==> config.mk <==
export PLATFORM = asap7
export DESIGN_NAME = jump_encoder
export DESIGN_NICKNAME = d
export VERILOG_FILES = /design/src/rtl/jump_encoder.sv
export SDC_FILE = /design/constraint.sdc
export NUM_CORES = 1
export LEC_CHECK = 0
export ABC_AREA = 1
export BUFFER_PORTS_ARGS = -buffer_cell BUFx2_ASAP7_75t_R
export CAP_MARGIN = 20
export CORE_MARGIN = 1.5
export CORE_UTILIZATION = 55
export CORNER = BC
export CTS_BUF_LIST = BUFx8_ASAP7_75t_R
export DETAILED_ROUTE_END_ITERATION = 10
export PLACE_DENSITY = 0.95
export SLEW_MARGIN = 20
export SYNTH_ARGS = -nofsm -noshare
export SYNTH_HDL_FRONTEND = slang
export SYNTH_SLANG_ARGS = --single-unit
==> constraint.sdc <==
# times in ps, capacitances in fF
create_clock -name clk -period 269 [get_ports clk]
set_clock_uncertainty 15 [all_clocks]
set_input_delay 80.7 -clock clk [delete_from_list [all_inputs] [get_ports clk]]
set_output_delay 80.7 -clock clk [all_outputs]
set_load 2 [all_outputs]
==> src/rtl/jump_encoder.sv <==
`default_nettype none
// ============================================================================
// Module   : jump_encoder
// Purpose  : Re-encodes an absolute jump target as a MIPS J/JAL word, flagging
//            misaligned and out-of-region targets. Two-stage valid/ready pipe.
// Options  : JUMP_ENCODER_DROP_ERR_EN - swallow errored entries at stage 2.
// Revision : 1.0 - initial release
// ============================================================================
module jump_encoder #(
    parameter logic [5:0] OP_J   = 6'h02,
    parameter logic [5:0] OP_JAL = 6'h03,
    parameter int         CNT_W  = 8
) (
    input  logic             clk,
    input  logic             rst_n,
    input  logic             flush,
    input  logic             in_valid,
    output logic             in_ready,
    input  logic [31:0]      in_pc,
    input  logic [31:0]      in_target,
    input  logic             in_link,
    output logic             out_valid,
    input  logic             out_ready,
    output logic [31:0]      out_instr,
    output logic             out_err_align,
    output logic             out_err_region,
    output logic [CNT_W-1:0] err_count
);

    logic             s1_valid_q, s1_valid_d;
    logic [5:0]       s1_op_q;
    logic [25:0]      s1_idx_q;
    logic             s1_ea_q;
    logic             s1_er_q;

    logic             s2_valid_q, s2_valid_d;
    logic [31:0]      s2_instr_q;
    logic             s2_ea_q;
    logic             s2_er_q;

    logic [CNT_W-1:0] cnt_q, cnt_d;

    logic [31:0]      w_pc4;
    logic             w_unused_pc4_lo;
    logic             w_in_ea;
    logic             w_in_er;
    logic             w_s2_err;
    logic             w_s2_pop;
    logic             w_s2_load;
    logic             w_s1_load;
    logic             w_out_valid;
    logic             w_cnt_evt;

    // The region is taken from PC+4 (delay slot), wrapping modulo 2^32.
    assign w_pc4           = in_pc + 32'd4;
    assign w_unused_pc4_lo = ^w_pc4[27:0];
    assign w_in_ea         = |in_target[1:0];
    assign w_in_er         = in_target[31:28] != w_pc4[31:28];

    assign w_s2_err = s2_ea_q | s2_er_q;

`ifdef JUMP_ENCODER_DROP_ERR_EN
    // Errored entries leave stage 2 on their own, independent of the consumer.
    assign w_s2_pop    = s2_valid_q & (out_ready | w_s2_err);
    assign w_out_valid = s2_valid_q & ~w_s2_err;
    assign w_cnt_evt   = s2_valid_q & w_s2_err;
`else
    assign w_s2_pop    = s2_valid_q & out_ready;
    assign w_out_valid = s2_valid_q;
    assign w_cnt_evt   = w_s2_pop & w_s2_err;
`endif

    assign w_s2_load = s1_valid_q & (~s2_valid_q | w_s2_pop);
    assign in_ready  = ~s1_valid_q | w_s2_load;
    assign w_s1_load = in_valid & in_ready;

    assign out_valid      = w_out_valid;
    assign out_instr      = s2_instr_q;
    assign out_err_align  = s2_ea_q & w_out_valid;
    assign out_err_region = s2_er_q & w_out_valid;
    assign err_count      = cnt_q;

    always_comb begin
        s1_valid_d = s1_valid_q;
        s2_valid_d = s2_valid_q;
        cnt_d      = cnt_q;

        // Flush wins over any load, including a same-cycle accept.
        if (flush) begin
            s1_valid_d = 1'b0;
            s2_valid_d = 1'b0;
        end else begin
            if (w_s1_load) begin
                s1_valid_d = 1'b1;
            end else if (w_s2_load) begin
                s1_valid_d = 1'b0;
            end

            if (w_s2_load) begin
                s2_valid_d = 1'b1;
            end else if (w_s2_pop) begin
                s2_valid_d = 1'b0;
            end

            if (w_cnt_evt && (cnt_q != {CNT_W{1'b1}})) begin
                cnt_d = cnt_q + CNT_W'(1);
            end
        end
    end

    always_ff @(posedge clk or negedge rst_n) begin
        if (!rst_n) begin
            s1_valid_q <= 1'b0;
            s1_op_q    <= 6'd0;
            s1_idx_q   <= 26'd0;
            s1_ea_q    <= 1'b0;
            s1_er_q    <= 1'b0;
            s2_valid_q <= 1'b0;
            s2_instr_q <= 32'd0;
            s2_ea_q    <= 1'b0;
            s2_er_q    <= 1'b0;
            cnt_q      <= '0;
        end else begin
            s1_valid_q <= s1_valid_d;
            s2_valid_q <= s2_valid_d;
            cnt_q      <= cnt_d;
            if (w_s1_load) begin
                s1_op_q  <= in_link ? OP_JAL : OP_J;
                s1_idx_q <= in_target[27:2];
                s1_ea_q  <= w_in_ea;
                s1_er_q  <= w_in_er;
            end
            if (w_s2_load) begin
                s2_instr_q <= {s1_op_q, s1_idx_q};
                s2_ea_q    <= s1_ea_q;
                s2_er_q    <= s1_er_q;
            end
        end
    end

endmodule
`default_nettype wire

==> Word-level counts from Yosys, hierarchy flattened <==
Index checks and enable logic that the tools add are counted.
{ "classes": {"addsub": 2, "eq_ne": 2, "muxes": 7, "bitwise": 12, "n_reduce_logical": 5} }
{ "op_table": {"columns": ["op", "n"], "rows": [
  ["adder 32 x 3 -> 32 bit (second input constant)", 1],
  ["adder 8 x 1 -> 8 bit (second input constant)", 1],
  ["!= test 8 bit (second input constant)", 1],
  ["two-way mux 1 bit", 7],
  ["bitwise AND 1 bit", 6],
  ["nonzero test 3 bit", 2],
  ["!= test 4 bit", 1],
  ["NOT 1 bit", 3],
  ["bitwise OR 1 bit", 3],
  ["AND reduction 2 bit", 1],
  ["OR reduction 2 bit", 1],
  ["logical AND 1 bit", 1]
]} }
{ "totals": {"register_bits": 78, "inputBits": 70, "output_inout_bits": 44, "elab_cells": 38} }

==> Longest topological paths before layout <==
Gate-level depths: netlist (run 1).
{ "depth": {"word_depth": 7, "mapped_depth": 10, "mapped_depth_nobuf": 10} }

==> Worst setup path before layout (run 1) <==
No wires, ideal clock.
{ "synth_path": {"path_kind": "input-to-reg", "startpoint": "input in_pc[10]", "endpoint": "register s1_er_q", "setup_ps": 15.0, "arrival_time_ps": 185.6, "required_ps": 239.0, "setup_slack_ps": 53.3, "stages": 9, "path_buffers": 0, "path_cell_list": "NAND2x1 > NOR2x1 > NAND2x1 > NOR2x1 > NAND2x1 > OAI21x1 > NAND2x1 > NOR2x1 > AOI21x1"} }
{ "synth_between": {"elab_chain_len": 2} }
{ "synth_lines": {"columns": ["element", "line_no", "rtl"], "rows": [
  ["from (decl)", "19", "input logic [31:0] in_pc,"],
  ["adder 32 x 3 -> 32 bit", "55", "assign w_pc4 = in_pc + 32'd4;"],
  ["!= test 4 bit", "58", "assign w_in_er = in_target[31:28] != w_pc4[31:28];"],
  ["to (signal assigned)", "131", "s1_er_q <= w_in_er;"],
  ["to (decl)", "34", "logic s1_er_q;"]
]} }
Every way passes these cells.
A chain may end at the register's enable or synchronous reset.

==> Final worst setup path (run 1) <==
{ "layout_path": {"startpoint": "register s2_valid_q, in the netlist out_valid", "endpoint": "output in_ready"} }
{ "layout_between": {"elab_chain_len": 4, "elab_cells_between_ends": 5, "classes_between": "5 x bitwise"} }
{ "layout_lines": {"columns": ["element", "line_no", "rtl"], "rows": [
  ["from (decl)", "36", "logic s2_valid_q, s2_valid_d;"],
  ["from (signal assigned)", "125", "s2_valid_q <= s2_valid_d;"],
  ["bitwise AND 1 bit / NOT 1 bit (equally long branches)", "68, 73", null],
  ["bitwise OR 1 bit *", "73", "assign w_s2_load = s1_valid_q & (~s2_valid_q | w_s2_pop);"],
  ["bitwise AND 1 bit *", "73", null],
  ["bitwise OR 1 bit *", "74", "assign in_ready = ~s1_valid_q | w_s2_load;"],
  ["to (decl)", "18", "output logic in_ready,"]
]} }
Every way passes the cells marked *; elsewhere a longest branch is shown, timed or not.

==> results of run 1 <==
## layout by cell type (no fill, tap or decap), drive strengths merged, types with 6 or more instances in the layout
master       n
NAND2       33
AOI21       11
BUF        123
AND4         6
INV         59
AO21        59
TIEHI       70
DFFASRHQN   70
NOR2        84
## final timing paths
path,from,end,cells past startpoint
max in group asynchronous,rst_n,s1_idx_q[24]$_DFFE_PN0P_,2
max reg2reg,out_valid$_DFFE_PN0P_,s1_idx_q[25]$_DFFE_PN0P_,6
max,out_valid$_DFFE_PN0P_,in_ready,4
min,s1_op_q[1]$_DFFE_PN0P_,s1_op_q[1]$_DFFE_PN0P_,1
min reg2reg,s1_op_q[1]$_DFFE_PN0P_,s1_op_q[1]$_DFFE_PN0P_,1
min in group asynchronous,rst_n,s1_idx_q[18]$_DFFE_PN0P_,1
## flip-flops by register name (all words and copies together), names as in the netlist, 2 cells and up
signal	flops
s1_idx_q	26
s1_op_q	2
err_count	8
out_instr	28
## power breakdown
group	switching (mW)	leakage, nW	total [mW]	internal, mW
registers	0.0349	7.99	0.412	0.377
logic	0.137	19.3	0.249	0.113
clock network	0.158	1.93	0.340	0.182
## layer usage
layer / GRT usage / vias to the layer above / wire [µm]
M1: - / 1391 / -
M2: 0.148 / 1811 / 318
M3: 0.144 / 230 / 444
M4: 0.0376 / 64 / 117
M5: 0.0362 / 0 / 60
M6: 0 / 0 / 0
M7: 0 / - / 0
## critical path, stage by stage (launching register included)
cell         delay (ps)
DFFASRHQNx1          55
NOR2x1               17
AND2x2               21
INVx1                 7
BUFx2                15
## stage by stage
step / total power [mW] / util
3_5_place_dp: 0.670 / 0.703
3_3_place_gp: 0.664 / 0.703
6_report: 1.00 / 0.730
2_1_floorplan: 0.582 / -
4_1_cts: 1.01 / 0.730
5_1_grt: 1.04 / 0.730
## layout make-up
cell class | count | share of cell area
Clock inverter | 6 | 0.0112
Tie cell | 74 | 0.0488
Sequential cell | 70 | 0.400
Multi-Input combinational cell | 218 | 0.316
Clock buffer | 10 | 0.0264
Inverter | 54 | 0.0387
Timing Repair Buffer | 113 | 0.128
Tap cell | 70 | 0.0308
## cell families (layout without fill, tap and decap cells)
kind of cell / after synthesis / in the layout / synth area share
flip-flops: 70 / 70 / 0.515
AND/OR/NAND/NOR: 135 / 135 / 0.248
AO/OA/AOI/OAI: 77 / 77 / 0.140
buffers and inverters: 70 / 183 / 0.0762
XOR/XNOR: 6 / 6 / 0.0190
other: 2 / 74 / 0.00170
==> results.md, run 1 <==
- Status: finished clean
- Placed insts: 599
- Fraction of registers with async set/reset: 1.00
- Ports: ~110
- Worst Path Max Fanout: 4
- Hold Crit Class: flip-flop to flip-flop
- Worst hold margin: between 20 and 25 ps
- Kind of start point of the critical path: flip-flop
- Routed via count: 3,496
- Slew @ Worst Pin: 108 ps
- Row cnt: 35
- H-tree levels: 3
- Min setup slack post-route: between 15 and 20 ps
- Register bit count reported by yosys: 70
- FF-to-FF setup slack: 63 ps
- Initial DRC Count: 79
- Max Clk Rate: between 3000 and 4000 MHz
- Nets@finish: 610
- Final hold viol count: 0
- Worst VDD drop: roughly 6.3 mV
- Most common cell in the netlist: NOR2x1
- Dpl cell area: roughly 64 µm²
- RSZ-0062 raised after global routing: false
- Post-route insts no fill: 615
- LEAKAGE: roughly 29 nW
- TritonCTS sink count: 70
- All-layer global routing usage: 0.0742
- GPL Wtd Cong: roughly 0.53
- Share of cells above drive strength 1: 0.290
- Number of fill cells: roughly 460
- CTS root buf: BUFx8
- Max-slew violation count: 0
- Sequential share of the synthesized area: 0.515
- Port Buffer Count: between 100 and 150
- ANT nets after route: 0
- Vias in the first global route: approximately 3,500
- Largest net degree at the start of global routing: 33
- DIE AREA: approximately 160 µm²
- Area occupied by multi-input gates: about 21 µm²
- WL/cell: between 1.5 and 2 µm
- Total gr overflow: 0
- Number of setup buffers added after CTS: 0
- First-pass GRT wire length: about 1.6 mm
- Setup CP Type: flip-flop to output pin
- Worst Setup End Kind: output pin
- Die width: roughly 13 µm
- DR pass1 iterations: 3
- Avg Inst Size Synth: around 0.14 µm²
- Max_slew headroom: 0.662
- Max-cap violations: 0
- Largest cells by area after synthesis: DFFASRHQNx1 52%, NOR2x1 14%, AO21x1 10%
- Diodes inserted: 0
- Detailed Place HPWL: between 700 and 800 µm
- Syn Inst Count: between 300 and 400
- Vias/cell: 5.68
- Post-Route WL: roughly 940 µm
- CTS buffer count: 9
- Final setup viols: 0
- TritonCTS clock tree: done
- Setup_tns: 0 ps
- Core Footprint: roughly 90 µm²
- Cts hold-fix bufs: 0
- Area Overhead vs Synth: 28.8%
- Post-route cell area: about 66 µm²
- Arr. time, crit path: ~160 ps
- Final worst-path cycle share: 0.938
- Post-CTS sizing: 0
- Reg area: 26.5 µm²
- Initial core utilization: 0.567
- Worst-Skew Late Latency: a little under 40 ps
- Area leader, netlist: DFFASRHQNx1
- YS warnings: 1
- Min cycle time layout: between 200 and 300 ps
- Clk buf depth: 2
- Synth Flop Type: DFFASRHQNx1
- Die Span Y: between 10 and 15 µm
- Post-synth top area share: 0.515
- Setup slack at placement: approximately 26 ps
- CP Data Required Time: ~170 ps
- Top post-synthesis cells by count: 80 x NOR2x1, 70 x DFFASRHQNx1, 59 x AO21x1
- Residual DRC: 0
- Yosys cell types: 29
- Worst-path clk slew: 12 ps
- PD cells: approximately 15,000 nW/µm²
- Synthesized cell area: 51.5 µm²
Note: power is estimated with default switching activity, not from simulation.
==> inputs of run 2 (changes only) <==
==> constraint.sdc (replaced) <==
# times in ps, capacitances in fF
create_clock -name clk -period 269 [get_ports clk]
set_clock_uncertainty 15 [all_clocks]
set_input_delay 0 -clock clk [delete_from_list [all_inputs] [get_ports clk]]
set_output_delay 0 -clock clk [all_outputs]
set_load 2 [all_outputs]
==> results.md, run 2 (same netlist as run 1, synthesis figures left out) <==
- Worst hold margin: -2.23 ps
- Worst Path Max Fanout: 29
- Area Overhead vs Synth: 46.4%
- Share of cells above drive strength 1: 0.427
- Max_slew headroom: 0.494
- Clk pwr share: 0.314
- Most frequent cells in the layout: 239 x BUFx2, 80 x NOR2x1, 70 x DFFASRHQNx1, 70 x TIEHIx1, 58 x AO21x1
- Largest net degree at the start of global routing: 71
- Sw frac: 0.326
- GPL Wtd Cong: about 0.54
- Max-cap violations: 0
- Total gr overflow: 0
- Slowest stage delay, CP: 55 ps
- Nets@finish: between 700 and 800
- Worst VDD drop: between 6 and 7 mV
- LEAKAGE: 34.6 nW
- Failing checks: negative hold slack
- PD cells: approximately 14,000 nW/µm²
- Slew @ Worst Pin: about 160 ps
- Internal power: 0.706 mW
- Max-slew violation count: 0
- Setup CP Type: flip-flop to flip-flop
- ANT nets after route: 0
- Psw: roughly 0.34 mW
- CTS root buf: BUFx8
- Post-Route WL: between 1 and 1.5 mm
- Vias in the first global route: about 4,200
- Worst-path clk slew: about 12 ps
- Sequential Power Share: 0.396
- Initial DRC Count: between 70 and 80
- DR pass1 iterations: 4
- Kind of start point of the critical path: flip-flop
- Comb pwr share: 0.290
- Detailed Place HPWL: 804 µm
- TritonCTS clock tree: done
- Setup_tns: 0 ps
- Row cnt: 35
- Ports: 114
- Final worst-path cycle share: 0.852
- Worst Setup End Kind: flip-flop
- Max Clk Rate: about 4400 MHz
- H-tree levels: 3
- Max reg flops: 28
- Diodes inserted: 0
- Core Footprint: about 90 µm²
- WP buf/inv: 3
- First-pass GRT wire length: roughly 2 mm
- Worst-Skew Late Latency: between 30 and 40 ps
- Routed via count: between 4,000 and 5,000
- Status: finished with violations
- RSZ-0062 raised after global routing: false
- Port Buffer Count: 107
- Vias/cell: around 5.6
- Min cycle time layout: between 200 and 250 ps
- WL/cell: ~1.7 µm
- Cell chain of the critical path: NOR2x1 -> AND2x2 -> NOR2x1 -> BUFx3 -> OA21x2 -> BUFx2 -> AO21x1 -> BUFx2
- DIE AREA: 161 µm²
- Family with the most delay on the worst path: buffers and inverters
- Slowest CP cell: DFFASRHQNx1
- Commonest non-fill, non-tap cell in the layout: BUFx2
- All-layer global routing usage: 0.0946
- Initial core utilization: 0.567
- Die Span Y: around 13 µm
- Final hold viol count: 1
- Hold Crit Class: input port to flip-flop
- CTS buffer count: 9
- Clk buf depth: 2
- TritonCTS sink count: 70
- Arr. time, crit path: ~240 ps
- Residual DRC: 0
- Final setup viols: 0
- Die width: 12.7 µm
- CP Data Required Time: between 200 and 300 ps
-- run 2: changes by cell type in the layout (fill, tap and decap cells not counted) --
cell	delta
CKINVDCx5p33	-1
BUFx2	+132
INVx5	-1
BUFx3	+2
INVx4	+1
BUFx6f	-3
-- run 2: power by group through the flow --
stage | Combinational, mW | Sequential (mW) | Clock, mW
after CTS | 0.298 | 0.413 | 0.328
after floorplan | 0.167 | 0.416 | 0
final | 0.304 | 0.414 | 0.328
after global routing | 0.319 | 0.416 | 0.340
after global placement | 0.245 | 0.418 | 0
after detailed placement | 0.249 | 0.419 | 0
-- run 2: final cells by class --
class                           count  area (µm²)
Tie cell                           74        3.24
Timing Repair Buffer              244        17.9
Multi-Input combinational cell    218        21.0
Fill cell                         361        15.5
Sequential cell                    70        26.5
Clock buffer                       10        1.75
Inverter                           54        2.57
Clock inverter                      5       0.408
Tap cell                           70        2.04
-- run 2: worst paths after layout --
path                                   startpoint                        to  slack (ps)  cells after the start
max                         out_valid$_DFFE_PN0P_       s1_ea_q$_DFFE_PN0P_          40                      8
min reg2reg                s1_op_q[1]$_DFFE_PN0P_    s1_op_q[1]$_DFFE_PN0P_          24                      1
max in group asynchronous                   rst_n  err_count[0]$_DFFE_PN0P_         196                      4
max reg2reg                 out_valid$_DFFE_PN0P_       s1_ea_q$_DFFE_PN0P_          40                      8
min                                 in_target[30]       s1_er_q$_DFFE_PN0P_          -2                      6
min in group asynchronous                   rst_n  s1_idx_q[20]$_DFFE_PN0P_           3                      4
-- run 2: repair_timing --
action	4_1_cts	5_1_grt
resized for setup	0	0
setup buffers	0	0
hold buffers	123	9
setup endpoints to repair	0	0
hold endpoints to repair	107	9
-- run 2: tightest hold or removal path: stages --
cell and delay [ps]:
BUFx2 11, XOR2x2 17, NOR2x1 8, NOR3x1 8, AOI21x1 7, BUFx2 12
-- run 2: layer usage --
metal  vias to the layer above  wire (µm)  GRT usage
M4                          63        132     0.0352
M1                        1652          -          -
M7                           -          0          0
M6                           0          0          0
M5                           0         63     0.0354
M3                         269        670      0.212
M2                        2169        378      0.176
-- run 2: stage by stage --
stage	worst slack, ps	total power [mW]	cells	util	instance area [µm²]
global route	32.9	1.08	745	0.830	75.3
CTS	40.3	1.04	736	0.822	74.7
finish	39.9	1.05	745	0.830	75.3
global placement	69.6	0.663	598	0.700	63.6
floorplan	74.6	0.582	432	-	54.6
detailed placement	65.2	0.669	598	0.700	63.6
==> inputs of run 3 (changes only) <==
--- a/config.mk
+++ b/config.mk
@@ -9,12 +9,11 @@
 export BUFFER_PORTS_ARGS = -buffer_cell BUFx2_ASAP7_75t_R
 export CAP_MARGIN = 20
 export CORE_MARGIN = 1.5
-export CORE_UTILIZATION = 55
+export CORE_UTILIZATION = 45
 export CORNER = BC
 export CTS_BUF_LIST = BUFx8_ASAP7_75t_R
 export DETAILED_ROUTE_END_ITERATION = 10
-export PLACE_DENSITY = 0.95
-export SLEW_MARGIN = 20
+export PLACE_DENSITY = 0.82
 export SYNTH_ARGS = -nofsm -noshare
 export SYNTH_HDL_FRONTEND = slang
 export SYNTH_SLANG_ARGS = --single-unit
==> results.md, run 3 (same netlist as run 1, synthesis figures left out) <==
- Internal power: 0.688 mW
- Hold Crit Class: input port to flip-flop
- Min setup slack post-route: ~44 ps
- Final setup viols: 0
- Clk buf depth: 2
- Post-Route WL: ~1.2 mm
- PD cells: between 10,000 and 15,000 nW/µm²
- Worst Path Max Fanout: 27
- RSZ-0062 raised after global routing: false
- Nets@finish: approximately 750
- Placed insts: between 600 and 700
- M4 Routed Length: around 110 µm
- Most frequent cells in the layout: 242 x BUFx2, 79 x NOR2x1, 70 x DFFASRHQNx1, 70 x TIEHIx1, 58 x AO21x1
- Family with the most delay on the worst path: simple AND/OR/NAND/NOR gates
- Worst Reg2Reg Path Length in Cells: 7
- Clk pwr share: 0.295
- Comb pwr share: 0.300
- Critical Path Source: out_valid$_DFFE_PN0P_
- WP buf/inv: 2
- CP Data Required Time: a little under 300 ps
- Wl on M2: about 380 µm
- Commonest non-fill, non-tap cell in the layout: BUFx2
- FF-to-FF setup slack: roughly 44 ps
- Arr. time, crit path: 246 ps
- All-layer global routing usage: 0.0767
- Min-delay src: in_target[30]
- GPL Wtd Cong: 0.529
- Min cycle time layout: roughly 230 ps
- WL M3: about 600 µm
- TritonCTS sink count: 70
- Setup slack at placement: a little over 60 ps
- Slowest stage delay, CP: ~55 ps
- Setup CP Type: flip-flop to flip-flop
- Post-route insts no fill: between 700 and 800
- Ports: 114
- CTS root buf: BUFx8
- Final hold viol count: 1
- LEAKAGE: between 30 and 40 nW
- Slowest CP cell: DFFASRHQNx1
- Crit Reg-Reg Endpoint: s1_idx_q[23]$_DFFE_PN0P_
- Psw: roughly 0.33 mW
- Max Clk Rate: between 4000 and 5000 MHz
- Largest net degree at the start of global routing: 37
- Final worst-path cycle share: 0.838
- Slew @ Worst Pin: between 100 and 150 ps
- Hold Path Stages: 6
- Max-cap violations: 0
- Initial DRC Count: 58
- Total gr overflow: 0
- Status: finished with violations
- Initial core utilization: 0.460
- Worst Setup End Kind: flip-flop
- Kind of start point of the critical path: flip-flop
- ANT nets after route: 0
- Share of cells above drive strength 1: 0.430
- Setup_tns: 0 ps
- Residual DRC: 0
- Failing checks: negative hold slack
- Die Span Y: 13.7 µm
- Diodes inserted: 0
- Core Util, Final: 0.677
- Max-slew violation count: 0
- Routed via count: 4,156
- TritonCTS clock tree: done
- Vias/cell: between 5 and 6
- Worst R2R Start: out_valid$_DFFE_PN0P_
- Sequential Power Share: 0.406
- Worst-Skew Late Latency: approximately 40 ps
- DR pass1 iterations: 4
- Die width: ~14 µm
- Max_slew headroom: 0.656
- Area Overhead vs Synth: 47.3%
- Number of fill cells: between 500 and 600
- Worst hold margin: -1.37 ps
- Core Footprint: between 100 and 150 µm²
- Detailed Place HPWL: 799 µm
- Cell chain of the critical path: NOR2x1 -> AND2x2 -> NOR2x2 -> BUFx3 -> NOR2x1 -> AO21x1 -> BUFx2
- Port Buffer Count: 107
- Max reg flops: 28
- Worst VDD drop: roughly 5.6 mV
- Vias in the first global route: between 4,000 and 5,000
- CP dominant cell by count: NOR2x1
- Row cnt: 39
- Worst-path clk slew: between 10 and 15 ps
- First-pass GRT wire length: around 1.9 mm
- DIE AREA: between 150 and 200 µm²
- Sw frac: 0.324
- WL/cell: 1.55 µm
- Post-CTS sizing: 0
- H-tree levels: 3
- Hold path endpoint: s1_er_q$_DFFE_PN0P_
- CTS buffer count: 9
-- run 3: power groups by stage --
stage	clock [mW]	sequential, mW	combinational (mW)
final	0.300	0.413	0.305
after global routing	0.315	0.415	0.321
after CTS	0.304	0.413	0.300
after detailed placement	0	0.419	0.251
after global placement	0	0.418	0.248
after floorplan	0	0.416	0.167
-- run 3: repair_timing --
item                      in CTS  in global routing
hold endpoints to repair      68                 10
hold buffers                 125                 10
setup buffers                  0                  0
-- run 3: per-layer routing --
metal,global-route usage,share of wire
M6,0,0
M3,0.163,0.53
M7,0,0
M4,0.0284,0.091
M2,0.147,0.33
M5,0.0362,0.057
-- run 3: worst max path at each step --
stage,endpoint,slack (ps),depth (start not counted)
2_1_floorplan,err_count[1]$_DFFE_PN0P_,75,9
3_3_place_gp,s1_er_q$_DFFE_PN0P_,67,6
3_5_place_dp,s1_er_q$_DFFE_PN0P_,62,6
4_1_cts,s1_er_q$_DFFE_PN0P_,46,7
5_1_grt,s1_idx_q[24]$_DFFE_PN0P_,40,7
6_report,s1_idx_q[23]$_DFFE_PN0P_,44,7
-- run 3: final cells by class --
cell class	instances	area (µm²)	share of cell area
clock inverter	6	0.365	0.00481
inverter	54	2.57	0.0338
multi-input combinational	218	21.0	0.277
tie	74	3.24	0.0427
sequential	70	26.5	0.350
tap	78	2.27	0.0300
timing repair buffer	248	18.3	0.241
clock buffer	9	1.57	0.0208
-- run 3: tightest hold or removal path: stages --
cell	delay, ps
BUFx2	11
XOR2x2	18
NOR2x1	9
NOR3x1	8
AOI21x1	7
BUFx2	12
-- run 3: per-stage QoR --
| stage | power, mW | hold WS, ps | cell area, µm² |
|---|---|---|---|
| after floorplan | 0.582 | -31.9 | 54.6 |
| after global placement | 0.666 | -0.243 | 64.1 |
| after detailed placement | 0.670 | -0.162 | 64.1 |
| after CTS | 1.02 | -6.69 | 75.1 |
| after global routing | 1.05 | 0.476 | 75.8 |
| final | 1.02 | -1.37 | 75.8 |
